## src/rtl/uart_pkg.sv

```systemverilog
// Shared UART receiver definitions: baud divisor table, parity modes and FSM states.
package uart_pkg;

  localparam int unsigned ParityNone = 0;
  localparam int unsigned ParityEven = 1;
  localparam int unsigned ParityOdd  = 2;

  typedef enum logic [2:0] {
    StIdle,
    StStart,
    StData,
    StParity,
    StStop
  } uart_state_e;

  // sysclk cycles per 16x oversample tick
  function automatic int unsigned br_divisor(input logic [2:0] br);
    case (br)
      3'b000:  return 15;
      3'b001:  return 7;
      3'b010:  return 4;
      3'b011:  return 2;
      default: return 15;
    endcase
  endfunction

endpackage

```

## src/rtl/uart_rx_fifo.sv

```systemverilog
// Small first-word-fall-through FIFO; rdata_o is registered and holds the last head when empty.
module uart_rx_fifo #(
  parameter int unsigned Width     = 8,
  parameter int unsigned DepthBits = 2
) (
  input  logic             clk_i,
  input  logic             rst_i,
  input  logic             push_i,
  input  logic [Width-1:0] wdata_i,
  input  logic             pop_i,
  output logic [Width-1:0] rdata_o,
  output logic             full_o,
  output logic             empty_o
);

  localparam int unsigned Depth = 1 << DepthBits;
  localparam int unsigned PtrW  = DepthBits + 1;

  logic [PtrW-1:0]      wr_q, wr_d, rd_q, rd_d;
  logic [Width-1:0]     mem_q [Depth];
  logic [Width-1:0]     rdata_q, rdata_d;
  logic [DepthBits-1:0] nxt_idx;
  logic                 push_eff, pop_eff, one_left;

  assign empty_o  = (wr_q == rd_q);
  assign full_o   = (wr_q[DepthBits] != rd_q[DepthBits]) &&
                    (wr_q[DepthBits-1:0] == rd_q[DepthBits-1:0]);
  assign pop_eff  = pop_i && !empty_o;
  // A full FIFO still accepts a push when the same cycle pops
  assign push_eff = push_i && (!full_o || pop_eff);
  assign nxt_idx  = rd_q[DepthBits-1:0] + DepthBits'(1);
  assign one_left = ((rd_q + PtrW'(1)) == wr_q);
  assign rdata_o  = rdata_q;

  always_comb begin
    wr_d    = wr_q;
    rd_d    = rd_q;
    rdata_d = rdata_q;
    if (push_eff) wr_d = wr_q + PtrW'(1);
    if (pop_eff) begin
      rd_d = rd_q + PtrW'(1);
      if (one_left) begin
        if (push_eff) rdata_d = wdata_i;
      end else begin
        rdata_d = mem_q[nxt_idx];
      end
    end else if (push_eff && empty_o) begin
      rdata_d = wdata_i;
    end
  end

  always_ff @(posedge clk_i or posedge rst_i) begin
    if (rst_i) begin
      wr_q    <= '0;
      rd_q    <= '0;
      rdata_q <= '0;
    end else begin
      wr_q    <= wr_d;
      rd_q    <= rd_d;
      rdata_q <= rdata_d;
    end
  end

  always_ff @(posedge clk_i) begin
    if (push_eff) mem_q[wr_q[DepthBits-1:0]] <= wdata_i;
  end

endmodule

```

## src/rtl/uart_rx_buffered.sv

```systemverilog
// UART receiver with 16x oversampling, optional parity and an output FIFO with error pulses.
module uart_rx_buffered
  import uart_pkg::*;
#(
  parameter int unsigned data_bits       = 8,
  parameter logic [2:0]  br              = 3'b000,
  parameter int unsigned parity_mode     = 0,
  parameter int unsigned fifo_depth_bits = 2
) (
  input  logic                 sysclk,
  input  logic                 rst,
  input  logic                 rxd,
  input  logic                 rd_en,
  output logic [data_bits-1:0] rdata,
  output logic                 rx_valid,
  output logic                 fifo_full,
  output logic                 frame_err,
  output logic                 parity_err,
  output logic                 overrun_err
);

  localparam int unsigned Div = br_divisor(br);

  logic                 sync1_q, rxd_s, rxd_last_q;
  logic [3:0]           div_q, div_d;
  logic                 tick;
  uart_state_e          state_q, state_d;
  logic [3:0]           cnt_q, cnt_d;
  logic [2:0]           bit_q, bit_d;
  logic [data_bits-1:0] shift_q, shift_d;
  logic                 par_bad_q, par_bad_d;
  logic                 ferr_q, ferr_d, perr_q, perr_d, oerr_q, oerr_d;
  logic                 push, fifo_empty, exp_par;

  assign tick  = (div_q == 4'(Div - 1));
  assign div_d = tick ? 4'd0 : div_q + 4'd1;

  assign exp_par = (^shift_q) ^ (parity_mode == ParityOdd);

  always_comb begin
    state_d   = state_q;
    cnt_d     = cnt_q;
    bit_d     = bit_q;
    shift_d   = shift_q;
    par_bad_d = par_bad_q;
    push      = 1'b0;
    ferr_d    = 1'b0;
    perr_d    = 1'b0;
    oerr_d    = 1'b0;
    case (state_q)
      StIdle: begin
        // rxd_last_q makes a line that stays low after a frame unable to retrigger
        if (rxd_last_q && !rxd_s) begin
          state_d = StStart;
          cnt_d   = 4'd0;
        end
      end
      StStart: begin
        if (tick) begin
          if (cnt_q == 4'd7) begin
            cnt_d     = 4'd0;
            bit_d     = 3'd0;
            par_bad_d = 1'b0;
            state_d   = rxd_s ? StIdle : StData;
          end else begin
            cnt_d = cnt_q + 4'd1;
          end
        end
      end
      StData: begin
        if (tick) begin
          if (cnt_q == 4'd15) begin
            cnt_d   = 4'd0;
            shift_d = {rxd_s, shift_q[data_bits-1:1]};
            bit_d   = bit_q + 3'd1;
            if (bit_q == 3'(data_bits - 1)) begin
              state_d = (parity_mode == ParityNone) ? StStop : StParity;
            end
          end else begin
            cnt_d = cnt_q + 4'd1;
          end
        end
      end
      StParity: begin
        if (tick) begin
          if (cnt_q == 4'd15) begin
            cnt_d     = 4'd0;
            par_bad_d = (rxd_s != exp_par);
            state_d   = StStop;
          end else begin
            cnt_d = cnt_q + 4'd1;
          end
        end
      end
      StStop: begin
        if (tick) begin
          if (cnt_q == 4'd15) begin
            cnt_d   = 4'd0;
            state_d = StIdle;
            if (!rxd_s)                   ferr_d = 1'b1;
            else if (par_bad_q)           perr_d = 1'b1;
            else if (fifo_full && !rd_en) oerr_d = 1'b1;
            else                          push   = 1'b1;
          end else begin
            cnt_d = cnt_q + 4'd1;
          end
        end
      end
      default: state_d = StIdle;
    endcase
  end

  always_ff @(posedge sysclk or posedge rst) begin
    if (rst) begin
      sync1_q    <= 1'b1;
      rxd_s      <= 1'b1;
      rxd_last_q <= 1'b1;
      div_q      <= 4'd0;
      state_q    <= StIdle;
      cnt_q      <= 4'd0;
      bit_q      <= 3'd0;
      shift_q    <= '0;
      par_bad_q  <= 1'b0;
      ferr_q     <= 1'b0;
      perr_q     <= 1'b0;
      oerr_q     <= 1'b0;
    end else begin
      sync1_q    <= rxd;
      rxd_s      <= sync1_q;
      rxd_last_q <= rxd_s;
      div_q      <= div_d;
      state_q    <= state_d;
      cnt_q      <= cnt_d;
      bit_q      <= bit_d;
      shift_q    <= shift_d;
      par_bad_q  <= par_bad_d;
      ferr_q     <= ferr_d;
      perr_q     <= perr_d;
      oerr_q     <= oerr_d;
    end
  end

  uart_rx_fifo #(
    .Width     (data_bits),
    .DepthBits (fifo_depth_bits)
  ) u_fifo (
    .clk_i   (sysclk),
    .rst_i   (rst),
    .push_i  (push),
    .wdata_i (shift_q),
    .pop_i   (rd_en),
    .rdata_o (rdata),
    .full_o  (fifo_full),
    .empty_o (fifo_empty)
  );

  assign rx_valid    = !fifo_empty;
  assign frame_err   = ferr_q;
  assign parity_err  = perr_q;
  assign overrun_err = oerr_q;

endmodule

```

## config.mk

```make
export PLATFORM = ihp-sg13g2
export DESIGN_NAME = uart_rx_buffered
export DESIGN_NICKNAME = d
export VERILOG_FILES = /design/src/rtl/uart_pkg.sv /design/src/rtl/uart_rx_fifo.sv /design/src/rtl/uart_rx_buffered.sv
export SDC_FILE = /design/constraint.sdc
export NUM_CORES = 1
export LEC_CHECK = 0
export BUFFER_PORTS_ARGS = -buffer_cell sg13g2_buf_2
export CAP_MARGIN = 0
export CORE_MARGIN = 30
export CORE_UTILIZATION = 65
export DETAILED_ROUTE_END_ITERATION = 10
export PLACE_DENSITY = 0.87
export SLEW_MARGIN = 20
export SYNTH_ARGS = -nofsm -noshare
export SYNTH_HDL_FRONTEND = slang
export SYNTH_SLANG_ARGS = --single-unit
export TNS_END_PERCENT = 30
```

## constraint.sdc

```tcl
create_clock -name sysclk -period 3.1 [get_ports sysclk]
set_clock_uncertainty 0.05 [all_clocks]
set_input_delay 0.31 -clock sysclk [delete_from_list [all_inputs] [get_ports sysclk]]
set_output_delay 0.31 -clock sysclk [all_outputs]
set_load 0.05 [all_outputs]
```

=== Word-level counts from Yosys, hierarchy flattened ===
Memory sizes are Yosys's and may differ from the RTL's.
Cells that the tools add are included.

* Bits in writable memories: 32
* Word-level logic and storage cells: 127
* Bits of input ports: 4
* Output and inout bits: 13
* Register bits after elaboration: 43
* Memories kept: 1
* ROM bits: 0
* Latch bits: 0

* Div/mod/pow operators: 0
* Reductions and logical operators: 24
* Add/subtract/negate cells: 6
* $lt $le $gt $ge: 0
* Multipliers: 0
* Shift-type cells: 0
* Equal/unequal tests: 25
* Multiplexer cells: 56
* Bitwise logic cells: 0

{| class="wikitable"
|+ Memory list
! memory !! depth !! bits a word !! rd ports !! clocked after Yosys merged registers in !! wr ports !! line !! RTL
|-
| u_fifo.mem_q || 4 || 8 || 1 || 0 || 1 || uart_rx_fifo.sv:20 || <nowiki>logic [Width-1:0] mem_q [Depth];</nowiki>
|}

{| class="wikitable"
|+ Operators by type and width
! cell !! count
|-
| 3-bit two-way mux || 14
|-
| 8-bit two-way mux || 4
|-
| 1-bit two-way mux || 27
|-
| 4-bit two-way mux || 6
|-
| 2-bit != test, second input constant || 10
|-
| 3-bit one-hot mux with 5 select lines || 1
|-
| 4-bit one-hot mux with 3 select lines || 1
|-
| 10-bit AND reduction || 1
|-
| 5-bit AND reduction || 2
|-
| 3-bit by 1-bit adder with 3-bit output, second input constant || 3
|-
| 4-bit by 1-bit adder with 4-bit output, second input constant || 2
|-
| 4-bit == test, second input constant || 2
|-
| 8-bit XOR reduction || 1
|-
| 3-bit by 2-bit == test with 1-bit output, second input constant || 2
|-
| 3-bit == test || 2
|-
| 3-bit == test, second input constant || 2
|-
| 1-bit logical AND || 6
|-
| 3-bit one-hot mux with 2 select lines || 1
|-
| 2-bit nonzero test || 3
|-
| 4-bit by 3-bit == test with 1-bit output, second input constant || 1
|-
| 1-bit zero test || 4
|-
| 4-bit AND reduction || 1
|-
| 3-bit by 1-bit == test with 1-bit output, second input constant || 1
|-
| 3-bit zero test || 1
|-
| 12 further kinds || 13
|}

=== Depth between registers and ports, before layout ===
Gate-level depths: netlist of the first run.

* Depth in word-level cells: 13
* Mapped depth: 8
* Gate-level depth less buffers: 5

=== Cells and area by module ===
A second synthesis of the first run with hierarchy kept.

* Cells, all modules: 295
* Area total of the unflattened synthesis: 6530.0 µm²

{| class="wikitable"
|+ Modules (own cells, without submodules)
! module !! cells each !! sequential area each (µm²) !! instances !! area each (µm²)
|-
| uart_rx_fifo || 145 || 2253.5 || 1 || 3901.0
|-
| uart_rx_buffered || 150 || 1420.7 || 1 || 2629.0
|}

=== Least setup slack after synthesis of the first run ===
No wires, ideal clock.

* Kind: register to register
* Start: reg u_fifo.wr_q[2]
* End: reg u_fifo.rdata_q[0], in the netlist u_fifo.rdata_o[0]
* Path buffers: 0
* Data arrival time: 1.332 ns
* Period minus slack after synthesis: 1.520 ns
* Slack: 1.580 ns
* Data required time: 2.912 ns
* Cell stages (with the launch flop): 6
* Library setup time: 0.138 ns
* Path through: dfrbpq_1 > xnor2_1 > nand3_1 > nand2_1 > a21oi_1 > a221oi_1

* Elaborated cells on any way between the ends: 22
* Those cells by class: eq/ne (4); mux (8); reduce/logical (10)

{| class="wikitable"
|+ RTL lines
! element !! line !! RTL
|-
| start, declared || uart_rx_fifo.sv:19 || <nowiki>logic [PtrW-1:0] wr_q, wr_d, rd_q, rd_d;</nowiki>
|-
| start signal, assigned || uart_rx_fifo.sv:58 || <nowiki>wr_q <= wr_d;</nowiki>
|-
| 3-bit == test (*) || uart_rx_fifo.sv:25 || <nowiki>assign empty_o = (wr_q == rd_q);</nowiki>
|-
| 1-bit zero test (*) || - ||
|-
| named net rx_valid || uart_rx_buffered.sv:15 || <nowiki>output logic rx_valid,</nowiki>
|-
| 1-bit logical AND (*) || uart_rx_fifo.sv:28 || <nowiki>assign pop_eff = pop_i && !empty_o;</nowiki>
|-
| 1-bit logical OR || uart_rx_fifo.sv:30 || <nowiki>assign push_eff = push_i && (!full_o || pop_eff);</nowiki>
|-
| 1-bit logical AND || uart_rx_fifo.sv:30 ||
|-
| 1-bit logical AND || uart_rx_fifo.sv:47 || <nowiki>end else if (push_eff && empty_o) begin</nowiki>
|-
| 2-bit nonzero test (no line) || - ||
|-
| 2-bit AND reduction (no line) || - ||
|-
| end signal, assigned || uart_rx_fifo.sv:60 || <nowiki>rdata_q <= rdata_d;</nowiki>
|-
| end, declared || uart_rx_fifo.sv:21 || <nowiki>logic [Width-1:0] rdata_q, rdata_d;</nowiki>
|}

The timed path passes the listed nets; every way through them passes the cells marked *.
A chain may end at the register's enable or synchronous reset.

=== Worst setup path after layout of the first run ===
* Start: reg div_q[1]
* End: mem u_fifo.mem_q[0][1]

* Word-level cells in the longest chain between the ends: 6

{| class="wikitable"
|+ Ends and longest elaborated chain
! element !! line !! RTL
|-
| start, declared || uart_rx_buffered.sv:25 || <nowiki>logic [3:0] div_q, div_d;</nowiki>
|-
| start signal, assigned || uart_rx_buffered.sv:131 || <nowiki>div_q <= div_d;</nowiki>
|-
| 4-bit == test || uart_rx_buffered.sv:35 || <nowiki>assign tick = (div_q == 4'(Div - 1));</nowiki>
|-
| 1-bit two-way mux || uart_rx_buffered.sv:96 || <nowiki>if (tick) begin</nowiki>
|-
| 1-bit two-way mux || uart_rx_buffered.sv:50 || <nowiki>case (state_q)</nowiki>
|-
| 1-bit logical AND || uart_rx_fifo.sv:30 ||
|-
| 1-bit two-way mux || uart_rx_fifo.sv:65 || <nowiki>if (push_eff) mem_q[wr_q[DepthBits-1:0]] <= wdata_i;</nowiki>
|-
| 1-bit two-way mux (not written as such) || uart_rx_fifo.sv:65 ||
|-
| end, declared || uart_rx_fifo.sv:20 ||
|}

No other way between the ends.

==> results.sh, run 1 <==
export IMPL_diodes=0
export IMPL_status="finished, violations left"
export IMPL_core_area_sq_mm=0.00991
export IMPL_boundaryPins=17
export IMPL_yosysUniqueCellTypes=34
export IMPL_yosysSeqAreaShare=0.552
export IMPL_gp_congestion=0.491
export IMPL_path_class="reg -> reg"
export IMPL_rsz0062_at_grt="no"
export IMPL_fill_cells=393
export IMPL_cts_buffer_depth=2
export IMPL_fp_dieW_um=161
export IMPL_ys_warn_count=1
export IMPL_post_dp_hpwl_mm=7.87
export IMPL_synth_main_ff_cell="dfrbpq_1"
export IMPL_rows=26
export IMPL_start_util=0.672
export IMPL_grt_pass1_wl_mm=17.2
export IMPL_grt_pass1_vias=2709
export IMPL_seqCellArea_sq_mm=0.00367
export IMPL_ctsResizeCount=0
export IMPL_taps=0
export IMPL_synth_area_sq_mm=0.00666
export IMPL_max_cap_violations=0
export IMPL_portBuffers=16
export IMPL_first_iter_violations=184
export IMPL_cts_tree="done"
export IMPL_grt_overflow=0
export IMPL_final_min_clock_period_ns=1.93
export IMPL_final_cell_mix="75 x dfrbpq_1, 33 x mux2_1, 32 x tiehi, 28 x inv_1, 27 x o21ai_1"
export IMPL_cts_root_buf="buf_4"
export IMPL_hold_viol=0
export IMPL_ys_seq_elements=75
export IMPL_wl_per_cell_um=27.0
export IMPL_leakage_nw=206
export IMPL_wirelength_mm=10.8
export IMPL_final_cell_area_sq_mm=0.00738
export IMPL_r2r_cells=5
export IMPL_setup_tns_ns=0
export IMPL_cp_end_kind="register"
export IMPL_drc=0
export IMPL_insertion_delay_ns=0.33
export IMPL_finalCritPeriodShare=0.624
export IMPL_die_h_um=161
export IMPL_whs_path_depth=2
export IMPL_vias=2703
export IMPL_finalSetupViolCount=0
export IMPL_crit_arrival_ns=2.09
export IMPL_clkSinkCount=75
export IMPL_avgViaCountPerCell=6.72
export IMPL_failed_checks="fanout limit"
export IMPL_final_max_slew_viol_count=0
export IMPL_cp_required_ns=3.26
export IMPL_slew_headroom=0.725
export IMPL_dieArea_sq_mm=0.0260
export IMPL_cts_setup_buffers=0
export IMPL_grt_use_total=0.0579
export IMPL_drv_fanout=1
export IMPL_fmax_ghz=0.517
export IMPL_worst_slew_pin_slew_ns=0.689
export IMPL_dr_pass1_iters=5
export IMPL_grt_max_degree=17
export IMPL_drive_gt1_frac=0.0970
export IMPL_drtAntennaViolNets=0
export IMPL_syn_avg_cell_area_sq_um=20.2
export IMPL_antenna_found_initial=0
export IMPL_ctsHtreeMaxLevel=4
export IMPL_syn_to_final_growth_pct=10.9
export IMPL_cts_made_buffers=17
export IMPL_final_common_cell="dfrbpq_1"
export IMPL_synthCells=330
export IMPL_final_nets=403
export IMPL_cts_hold_fix_buffers=0
export IMPL_ir_worst_vdd_mv=7.84
export IMPL_power_density_mw_per_mm2=273
export IMPL_startpoint_type="register"
export IMPL_multi_input_area_sq_mm=0.00267
export IMPL_hp_class="in -> reg"
export IMPL_clkTransAtPathRegs_ns=0.03
export IMPL_placed_area_sq_mm=0.00697
export IMPL_path_max_fanout=8
## report_power, final
| part | total, mW | internal [mW] | switching (mW) |
|---|---|---|---|
| combinational | 0.0389 | 0.0121 | 0.0268 |
| sequential | 1.33 | 1.32 | 0.0103 |
| clock | 0.642 | 0.393 | 0.248 |
| total | 2.01 | 1.73 | 0.285 |
## critical path, cell delays in order, from the launching register on
cell and delay, ns:
dfrbpq_1 0.23, nand3_1 0.28, nor3_2 0.21, and2_1 0.18, nand4_1 0.59, mux2_1 0.27
## cell families after synthesis
| group | count (synthesis) | synth area share |
|---|---|---|
| AOI/OAI and AO/OA | 59 | 0.0913 |
| xor gates and xnor gates | 18 | 0.0392 |
| buffers and inverters | 37 | 0.0466 |
| DFF | 75 | 0.552 |
| muxes | 41 | 0.136 |
| other | 1 | 0.00109 |
| and+or+nand+nor | 99 | 0.134 |
## stage by stage
stage	total power, mW	util	hold slack [ns]	worst slack (ns)	instances
after floorplan	1.37	-	0.134	1.58	361
after global placement	1.38	0.703	0.137	1.28	380
after detailed placement	1.38	0.703	0.138	1.21	380
after CTS	2.02	0.745	0.0181	1.17	402
after global routing	2.06	0.745	0.00105	1.03	402
final	2.01	0.745	0.0303	1.17	402
## synth_stat cells, types with 3 or more instances
library cell,number,area (sq um)
a21oi_1,16,145
a221oi_1,10,145
a22oi_1,3,32.5
and2_1,5,45.4
buf_1,6,43.5
buf_8,4,94.3
dfrbpq_1,75,3670
inv_1,23,125
mux2_1,33,599
mux4_1,8,305
nand2_1,25,181
nand2b_1,7,63.5
nand3_1,14,127
nand4_1,8,87.1
nor2_1,10,72.6
nor3_1,14,127
o21ai_1,27,245
or2_1,4,36.3
xnor2_1,16,232
## flip-flops by register name (all words and copies together), names as in the netlist, 3 cells and up
name,cells
bit_q,3
cnt_q,4
div_q,4
shift_q,8
state_q,3
u_fifo.mem_q,32
u_fifo.rd_q,3
u_fifo.rdata_o,8
u_fifo.wr_q,3
## path summary, 6_finish.rpt
check,slack (ns),endpoint,start
hold reg to reg,0.15,rxd_s$_DFF_PP1_,sync1_q$_DFF_PP1_
max in group asynchronous,2.18,shift_q[1]$_DFFE_PP0P_,rst
hold / removal,0.03,sync1_q$_DFF_PP1_,rxd
setup / recovery,1.17,u_fifo.mem_q[0][1]$_DFFE_PP_,div_q[1]$_DFF_PP0_
setup reg to reg,1.17,u_fifo.mem_q[0][1]$_DFFE_PP_,div_q[1]$_DFF_PP0_
min in group asynchronous,0.27,u_fifo.wr_q[2]$_DFFE_PP0P_,rst
## metal layers
layer,vias up,GRT usage,wire length [um]
Metal5,-,0,19
Metal4,4,0.000346,375
Metal3,87,0.0898,4640
Metal2,1255,0.148,5810
Metal1,1357,-,-
## area by class of cell
| class | count | area share |
|---|---|---|
| Clock buffer | 17 | 0.0531 |
| Clock inverter | 5 | 0.00369 |
| Inverter | 23 | 0.0170 |
| Multi-Input combinational cell | 217 | 0.361 |
| Sequential cell | 75 | 0.498 |
| Tie cell | 32 | 0.0314 |
| Timing Repair Buffer | 33 | 0.0364 |
No activity file was read; power rests on OpenSTA's default activity.
==> run 2: changes to the inputs <==
- CORE_UTILIZATION: 65 -> 60
- PLACE_DENSITY: 0.87 -> 0.81
- clock period: 3.1 -> 1.78 ns (I/O delays scaled with it)
==> run 2 against run 1 <==
The flow still finishes with violations (fanout limit). Register-to-register slack got worse by 0.99 ns. Sequential share of layout area decreased by 0.60 points. Non-clock buffer count increased by 8. Sequential power is 74% higher. Die area increased by 5.2%. Critical path depth up 2. Largest power group unchanged.
==> results.sh, run 2 (same netlist as run 1, synthesis figures left out) <==
export IMPL_metal3_length_mm=4.81
export IMPL_dr_pass1_iters=4
export IMPL_path_class="reg -> reg"
export IMPL_grt_pass1_vias=2766
export IMPL_finalSetupViolCount=0
export IMPL_portBuffers=16
export IMPL_syn_to_final_growth_pct=12.3
export IMPL_globalRoutemetal3Util=0.0908
export IMPL_power_density_mw_per_mm2=470
export IMPL_rows=27
export IMPL_cp_required_ns=1.91
export IMPL_final_max_slew_viol_count=0
export IMPL_wirelength_mm=11.2
export IMPL_crit_arrival_ns=1.74
export IMPL_diodes=0
export IMPL_clkSinkCount=75
export IMPL_max_cap_violations=0
export IMPL_grt_pass1_wl_mm=17.7
export IMPL_drive_gt1_frac=0.102
export IMPL_drtAntennaViolNets=0
export IMPL_post_dp_hpwl_mm=8.11
export IMPL_hp_class="in -> reg"
export IMPL_wl_per_cell_um=27.4
export IMPL_vias=2627
export IMPL_final_cell_mix="75 x dfrbpq_1, 33 x mux2_1, 32 x tiehi, 28 x inv_1, 27 x o21ai_1"
export IMPL_status="finished, violations left"
export IMPL_final_nets=411
export IMPL_cts_buffer_depth=2
export IMPL_grt_use_total=0.0588
export IMPL_fp_dieW_um=165
export IMPL_setup_tns_ns=0
export IMPL_fill_cells=470
export IMPL_clkTransAtPathRegs_ns=0.03
export IMPL_grt_util_metal2=0.148
export IMPL_dieArea_sq_mm=0.0273
export IMPL_fmax_ghz=0.623
export IMPL_boundaryPins=17
export IMPL_core_area_sq_mm=0.0107
export IMPL_slew_headroom=0.874
export IMPL_worst_slew_pin_slew_ns=0.317
export IMPL_final_min_clock_period_ns=1.60
export IMPL_failed_checks="fanout limit"
export IMPL_r2r_cells=7
export IMPL_final_common_cell="dfrbpq_1"
export IMPL_cp_end_kind="register"
export IMPL_ir_worst_vdd_mv=3.07
export IMPL_rsz0062_at_grt="no"
export IMPL_grt_busiest_layer="Metal2"
export IMPL_grt_overflow=0
export IMPL_grt_max_degree=17
export IMPL_taps=0
export IMPL_drc=0
export IMPL_first_iter_violations=156
export IMPL_hold_viol=0
export IMPL_grt_use_metal4=0.00320
export IMPL_cts_root_buf="buf_4"
export IMPL_largest_register_ffs=32
export IMPL_gp_congestion=0.481
export IMPL_leakage_nw=246
export IMPL_routed_wl_metal4_um=518
export IMPL_ctsHtreeMaxLevel=4
export IMPL_drv_fanout=1
export IMPL_drt_metal2_wl_mm=5.90
export IMPL_final_cell_count_no_fill=410
export IMPL_start_util=0.623
export IMPL_cts_made_buffers=17
export IMPL_finalCritPeriodShare=0.901
export IMPL_antenna_found_initial=0
export IMPL_whs_path_depth=3
export IMPL_place_inst=387
export IMPL_insertion_delay_ns=0.33
export IMPL_path_max_fanout=8
export IMPL_die_h_um=165
export IMPL_avgViaCountPerCell=6.41
export IMPL_startpoint_type="register"
export IMPL_cts_tree="done"
run 2: cell types whose count changed in the layout (fill, tap and decap cells not counted), sizes merged:
cell / delta
buf: +7
dlygate4sd3: +1
run 2: cell type report:
cell class,instances,area [sq um],share of cell area
Clock buffer,17,392,0.0524
Sequential cell,75,3670,0.492
Inverter,23,125,0.0167
Clock inverter,5,27.2,0.00364
Tie cell,32,232,0.0311
Multi-Input combinational cell,217,2670,0.357
Timing Repair Buffer,41,354,0.0473
run 2: where the power goes:
group | total (mW) | internal, mW | switching, mW
Clock | 1.12 | 0.685 | 0.439
Combinational | 0.0712 | 0.0243 | 0.0469
Sequential | 2.32 | 2.30 | 0.0169
run 2: final timing paths:
kind / slack, ns / from / endpoint
worst max-delay path: 0.18 / u_fifo.rd_q[0]$_DFFE_PP0P_ / u_fifo.rdata_o[3]$_DFFE_PP0P_
worst min-delay path: 0.04 / rd_en / u_fifo.rd_q[0]$_DFFE_PP0P_
worst max register to register: 0.18 / u_fifo.rd_q[0]$_DFFE_PP0P_ / u_fifo.rdata_o[3]$_DFFE_PP0P_
worst min register to register: 0.14 / sync1_q$_DFF_PP1_ / rxd_s$_DFF_PP1_
max in group asynchronous: 1.11 / rst / rxd_last_q$_DFF_PP1_
min in group asynchronous: 0.19 / rst / overrun_err$_DFF_PP0_
run 2: layer usage:
layer / part of all wire / up-vias
Metal5: 0 / -
Metal4: 0.046 / 0
Metal3: 0.43 / 89
Metal2: 0.53 / 1174
Metal1: - / 1364
run 2: timing repair:
item	CTS	global route
setup endpoints to repair	0	2
setup buffers	0	0
hold buffers	1	0
resized for setup	0	1
hold endpoints to repair	1	0
run 2: worst max-delay path: stages (launching register included):
cell      delay [ns]
dfrbpq_1        0.23
buf_1           0.26
nor2b_1         0.28
o21ai_1         0.10
o21ai_1         0.14
buf_1           0.21
nor3_1          0.08
a221oi_1        0.10
run 2: stage by stage:
stage	power, mW	hold WS, ns	instance area (sq um)	setup WS [ns]	util
floorplan	2.39	0.134	6880	0.260	-
global placement	2.40	0.135	7030	0.183	0.659
detailed placement	2.41	0.134	7030	0.120	0.659
CTS	3.53	0.0205	7470	0.108	0.699
global route	3.60	0.0297	7480	0.0797	0.700
finish	3.51	0.0405	7480	0.176	0.700
==> run 3: changes to the inputs <==
- CELL_PAD_IN_SITES_DETAIL_PLACEMENT: default -> 1
- CELL_PAD_IN_SITES_GLOBAL_PLACEMENT: default -> 1
- CORE_UTILIZATION: 60 -> 51
- PLACE_DENSITY: 0.81 -> default
- PLACE_DENSITY_LB_ADDON: default -> 0.1
==> run 3 against run 2 <==
Critical endpoint is now u_fifo.mem_q[1][3]$_DFFE_PP_. Utilization down 12 points. Largest power group unchanged. Power up 0.40%. The run still ends with fanout limit unresolved. Register-to-register slack better by 0.06 ns. Combinational power about the same. Maximum frequency up 4.0%.
==> results.sh, run 3 (same netlist as run 1, synthesis figures left out) <==
export IMPL_first_iter_violations=125
export IMPL_crit_chain="nand3_1, nor3_2, nand4_1, nor2_2, mux2_1"
export IMPL_drt_metal2_wl_mm=5.83
export IMPL_critPathSlowestCell="nor2_2"
export IMPL_cp_required_ns=1.94
export IMPL_whs_path_depth=3
export IMPL_final_common_cell="dfrbpq_1"
export IMPL_cp_num_buf_inv=0
export IMPL_clkSinkCount=75
export IMPL_dieArea_sq_mm=0.0304
export IMPL_cts_buffer_depth=2
export IMPL_grt_max_degree=17
export IMPL_cts_root_buf="buf_4"
export IMPL_routed_wl_metal4_um=81
export IMPL_r2r_cells=5
export IMPL_clkTransAtPathRegs_ns=0.03
export IMPL_combinationalPowerShare=0.020
export IMPL_drtAntennaViolNets=0
export IMPL_final_cell_mix="75 x dfrbpq_1, 33 x mux2_1, 32 x tiehi, 28 x inv_1, 27 x o21ai_1"
export IMPL_start_util=0.516
export IMPL_place_inst=389
export IMPL_cp_top_family="simple AND/OR/NAND/NOR gates"
export IMPL_hold_end="u_fifo.rd_q[0]$_DFFE_PP0P_"
export IMPL_failed_checks="fanout limit"
export IMPL_wirelength_mm=11.9
export IMPL_drive_gt1_frac=0.0971
export IMPL_clock_power_share=0.323
export IMPL_setup_tns_ns=0
export IMPL_holdWs_ns=0.0318
export IMPL_ctsHtreeMaxLevel=4
export IMPL_drc=0
export IMPL_critPathMaxStageDelay_ns=0.32
export IMPL_fp_dieW_um=174
export IMPL_leakage_nw=340
export IMPL_taps=0
export IMPL_p_sw_frac=0.147
export IMPL_status="finished, violations left"
export IMPL_path_class="reg -> reg"
export IMPL_internal_power_mw=3.01
export IMPL_hold_viol=0
export IMPL_path_max_fanout=8
export IMPL_boundaryPins=17
export IMPL_portBuffers=16
export IMPL_finalSetupViolCount=0
export IMPL_final_max_slew_viol_count=0
export IMPL_cts_hold_fix_buffers=1
export IMPL_vias=2638
export IMPL_max_cap_violations=0
export IMPL_crit_arrival_ns=1.71
export IMPL_post_dp_hpwl_mm=8.87
export IMPL_final_nets=413
export IMPL_placed_area_sq_mm=0.00703
export IMPL_ctsResizeCount=0
export IMPL_insertion_delay_ns=0.33
export IMPL_cts_tree="done"
export IMPL_hold_path_startpoint="rd_en"
export IMPL_grt_pass1_vias=2870
export IMPL_syn_to_final_growth_pct=12.2
export IMPL_drv_fanout=1
export IMPL_wl_per_cell_um=28.8
export IMPL_ir_worst_vdd_mv=2.77
export IMPL_largest_register_ffs=32
export IMPL_cp_end_kind="register"
export IMPL_worst_slew_pin_slew_ns=0.416
export IMPL_fmax_ghz=0.648
export IMPL_die_h_um=174
export IMPL_core_area_sq_mm=0.0129
export IMPL_cts_made_buffers=17
export IMPL_grt_use_total=0.0545
export IMPL_rsz0062_at_grt="no"
export IMPL_startpoint_type="register"
export IMPL_finalCritPeriodShare=0.867
export IMPL_metal3_length_mm=5.94
export IMPL_r2r_slack_ns=0.24
export IMPL_switching_power_uw=518
export IMPL_gp_congestion=0.488
export IMPL_cts_setup_buffers=0
export IMPL_slew_headroom=0.834
export IMPL_grt_overflow=0
export IMPL_hp_class="in -> reg"
export IMPL_diodes=0
export IMPL_dr_pass1_iters=4
export IMPL_avgViaCountPerCell=6.40
export IMPL_power_density_mw_per_mm2=472
export IMPL_r2r_end="u_fifo.mem_q[1][3]$_DFFE_PP_"
export IMPL_grt_pass1_wl_mm=19.0
export IMPL_seq_power_share=0.657
export IMPL_final_cell_count_no_fill=412
export IMPL_antenna_found_initial=0
export IMPL_r2r_start="div_q[1]$_DFF_PP0_"
export IMPL_final_cell_area_sq_mm=0.00747
export IMPL_final_min_clock_period_ns=1.54
export IMPL_rows=30
-- run 3: layer usage --
| metal | part of all wire | up-vias | GRT usage |
|---|---|---|---|
| Metal1 | - | 1367 | - |
| Metal3 | 0.50 | 23 | 0.0964 |
| Metal2 | 0.49 | 1246 | 0.125 |
| Metal5 | 0.00059 | - | 0 |
| Metal4 | 0.0068 | 2 | 0 |
-- run 3: cell type report --
cell class	count	area (sq um)
clock buffer	17	392
tie	32	232
sequential	75	3670
timing repair buffer	43	352
inverter	23	125
fill	813	5430
clock inverter	5	27.2
multi-input combinational	217	2670
-- run 3: through the flow --
step           utilization  power [mW]  worst slack, ns
2_1_floorplan            -        2.39            0.260
3_3_place_gp         0.545        2.41            0.300
3_5_place_dp         0.545        2.41            0.221
4_1_cts              0.579        3.55            0.207
5_1_grt              0.579        3.63           0.0275
6_report             0.579        3.53            0.237
-- run 3: power by group through the flow --
| stage | logic (mW) | registers [mW] | clock network, mW |
|---|---|---|---|
| finish | 0.0710 | 2.32 | 1.14 |
| global route | 0.0790 | 2.32 | 1.24 |
| CTS | 0.0695 | 2.32 | 1.16 |
| global placement | 0.0657 | 2.34 | 0 |
| detailed placement | 0.0671 | 2.34 | 0 |
| floorplan | 0.0501 | 2.34 | 0 |
-- run 3: worst max-delay path by stage --
stage | start | end | slack [ns] | cells past startpoint
final | div_q[1]$_DFF_PP0_ | u_fifo.mem_q[1][3]$_DFFE_PP_ | 0.24 | 5
after global routing | cnt_q[1]$_DFFE_PP0P_ | u_fifo.mem_q[1][3]$_DFFE_PP_ | 0.03 | 5
after CTS | cnt_q[1]$_DFFE_PP0P_ | u_fifo.mem_q[1][3]$_DFFE_PP_ | 0.21 | 5
after detailed placement | cnt_q[1]$_DFFE_PP0P_ | u_fifo.mem_q[1][3]$_DFFE_PP_ | 0.22 | 5
after global placement | div_q[1]$_DFF_PP0_ | u_fifo.mem_q[1][3]$_DFFE_PP_ | 0.30 | 5
after floorplan | u_fifo.wr_q[2]$_DFFE_PP0P_ | u_fifo.rdata_o[0]$_DFFE_PP0P_ | 0.26 | 5
-- run 3: tightest hold or removal path, cell delays in order --
cell and delay, ns:
buf_2 0.09, nand2_1 0.05, xnor2_1 0.06
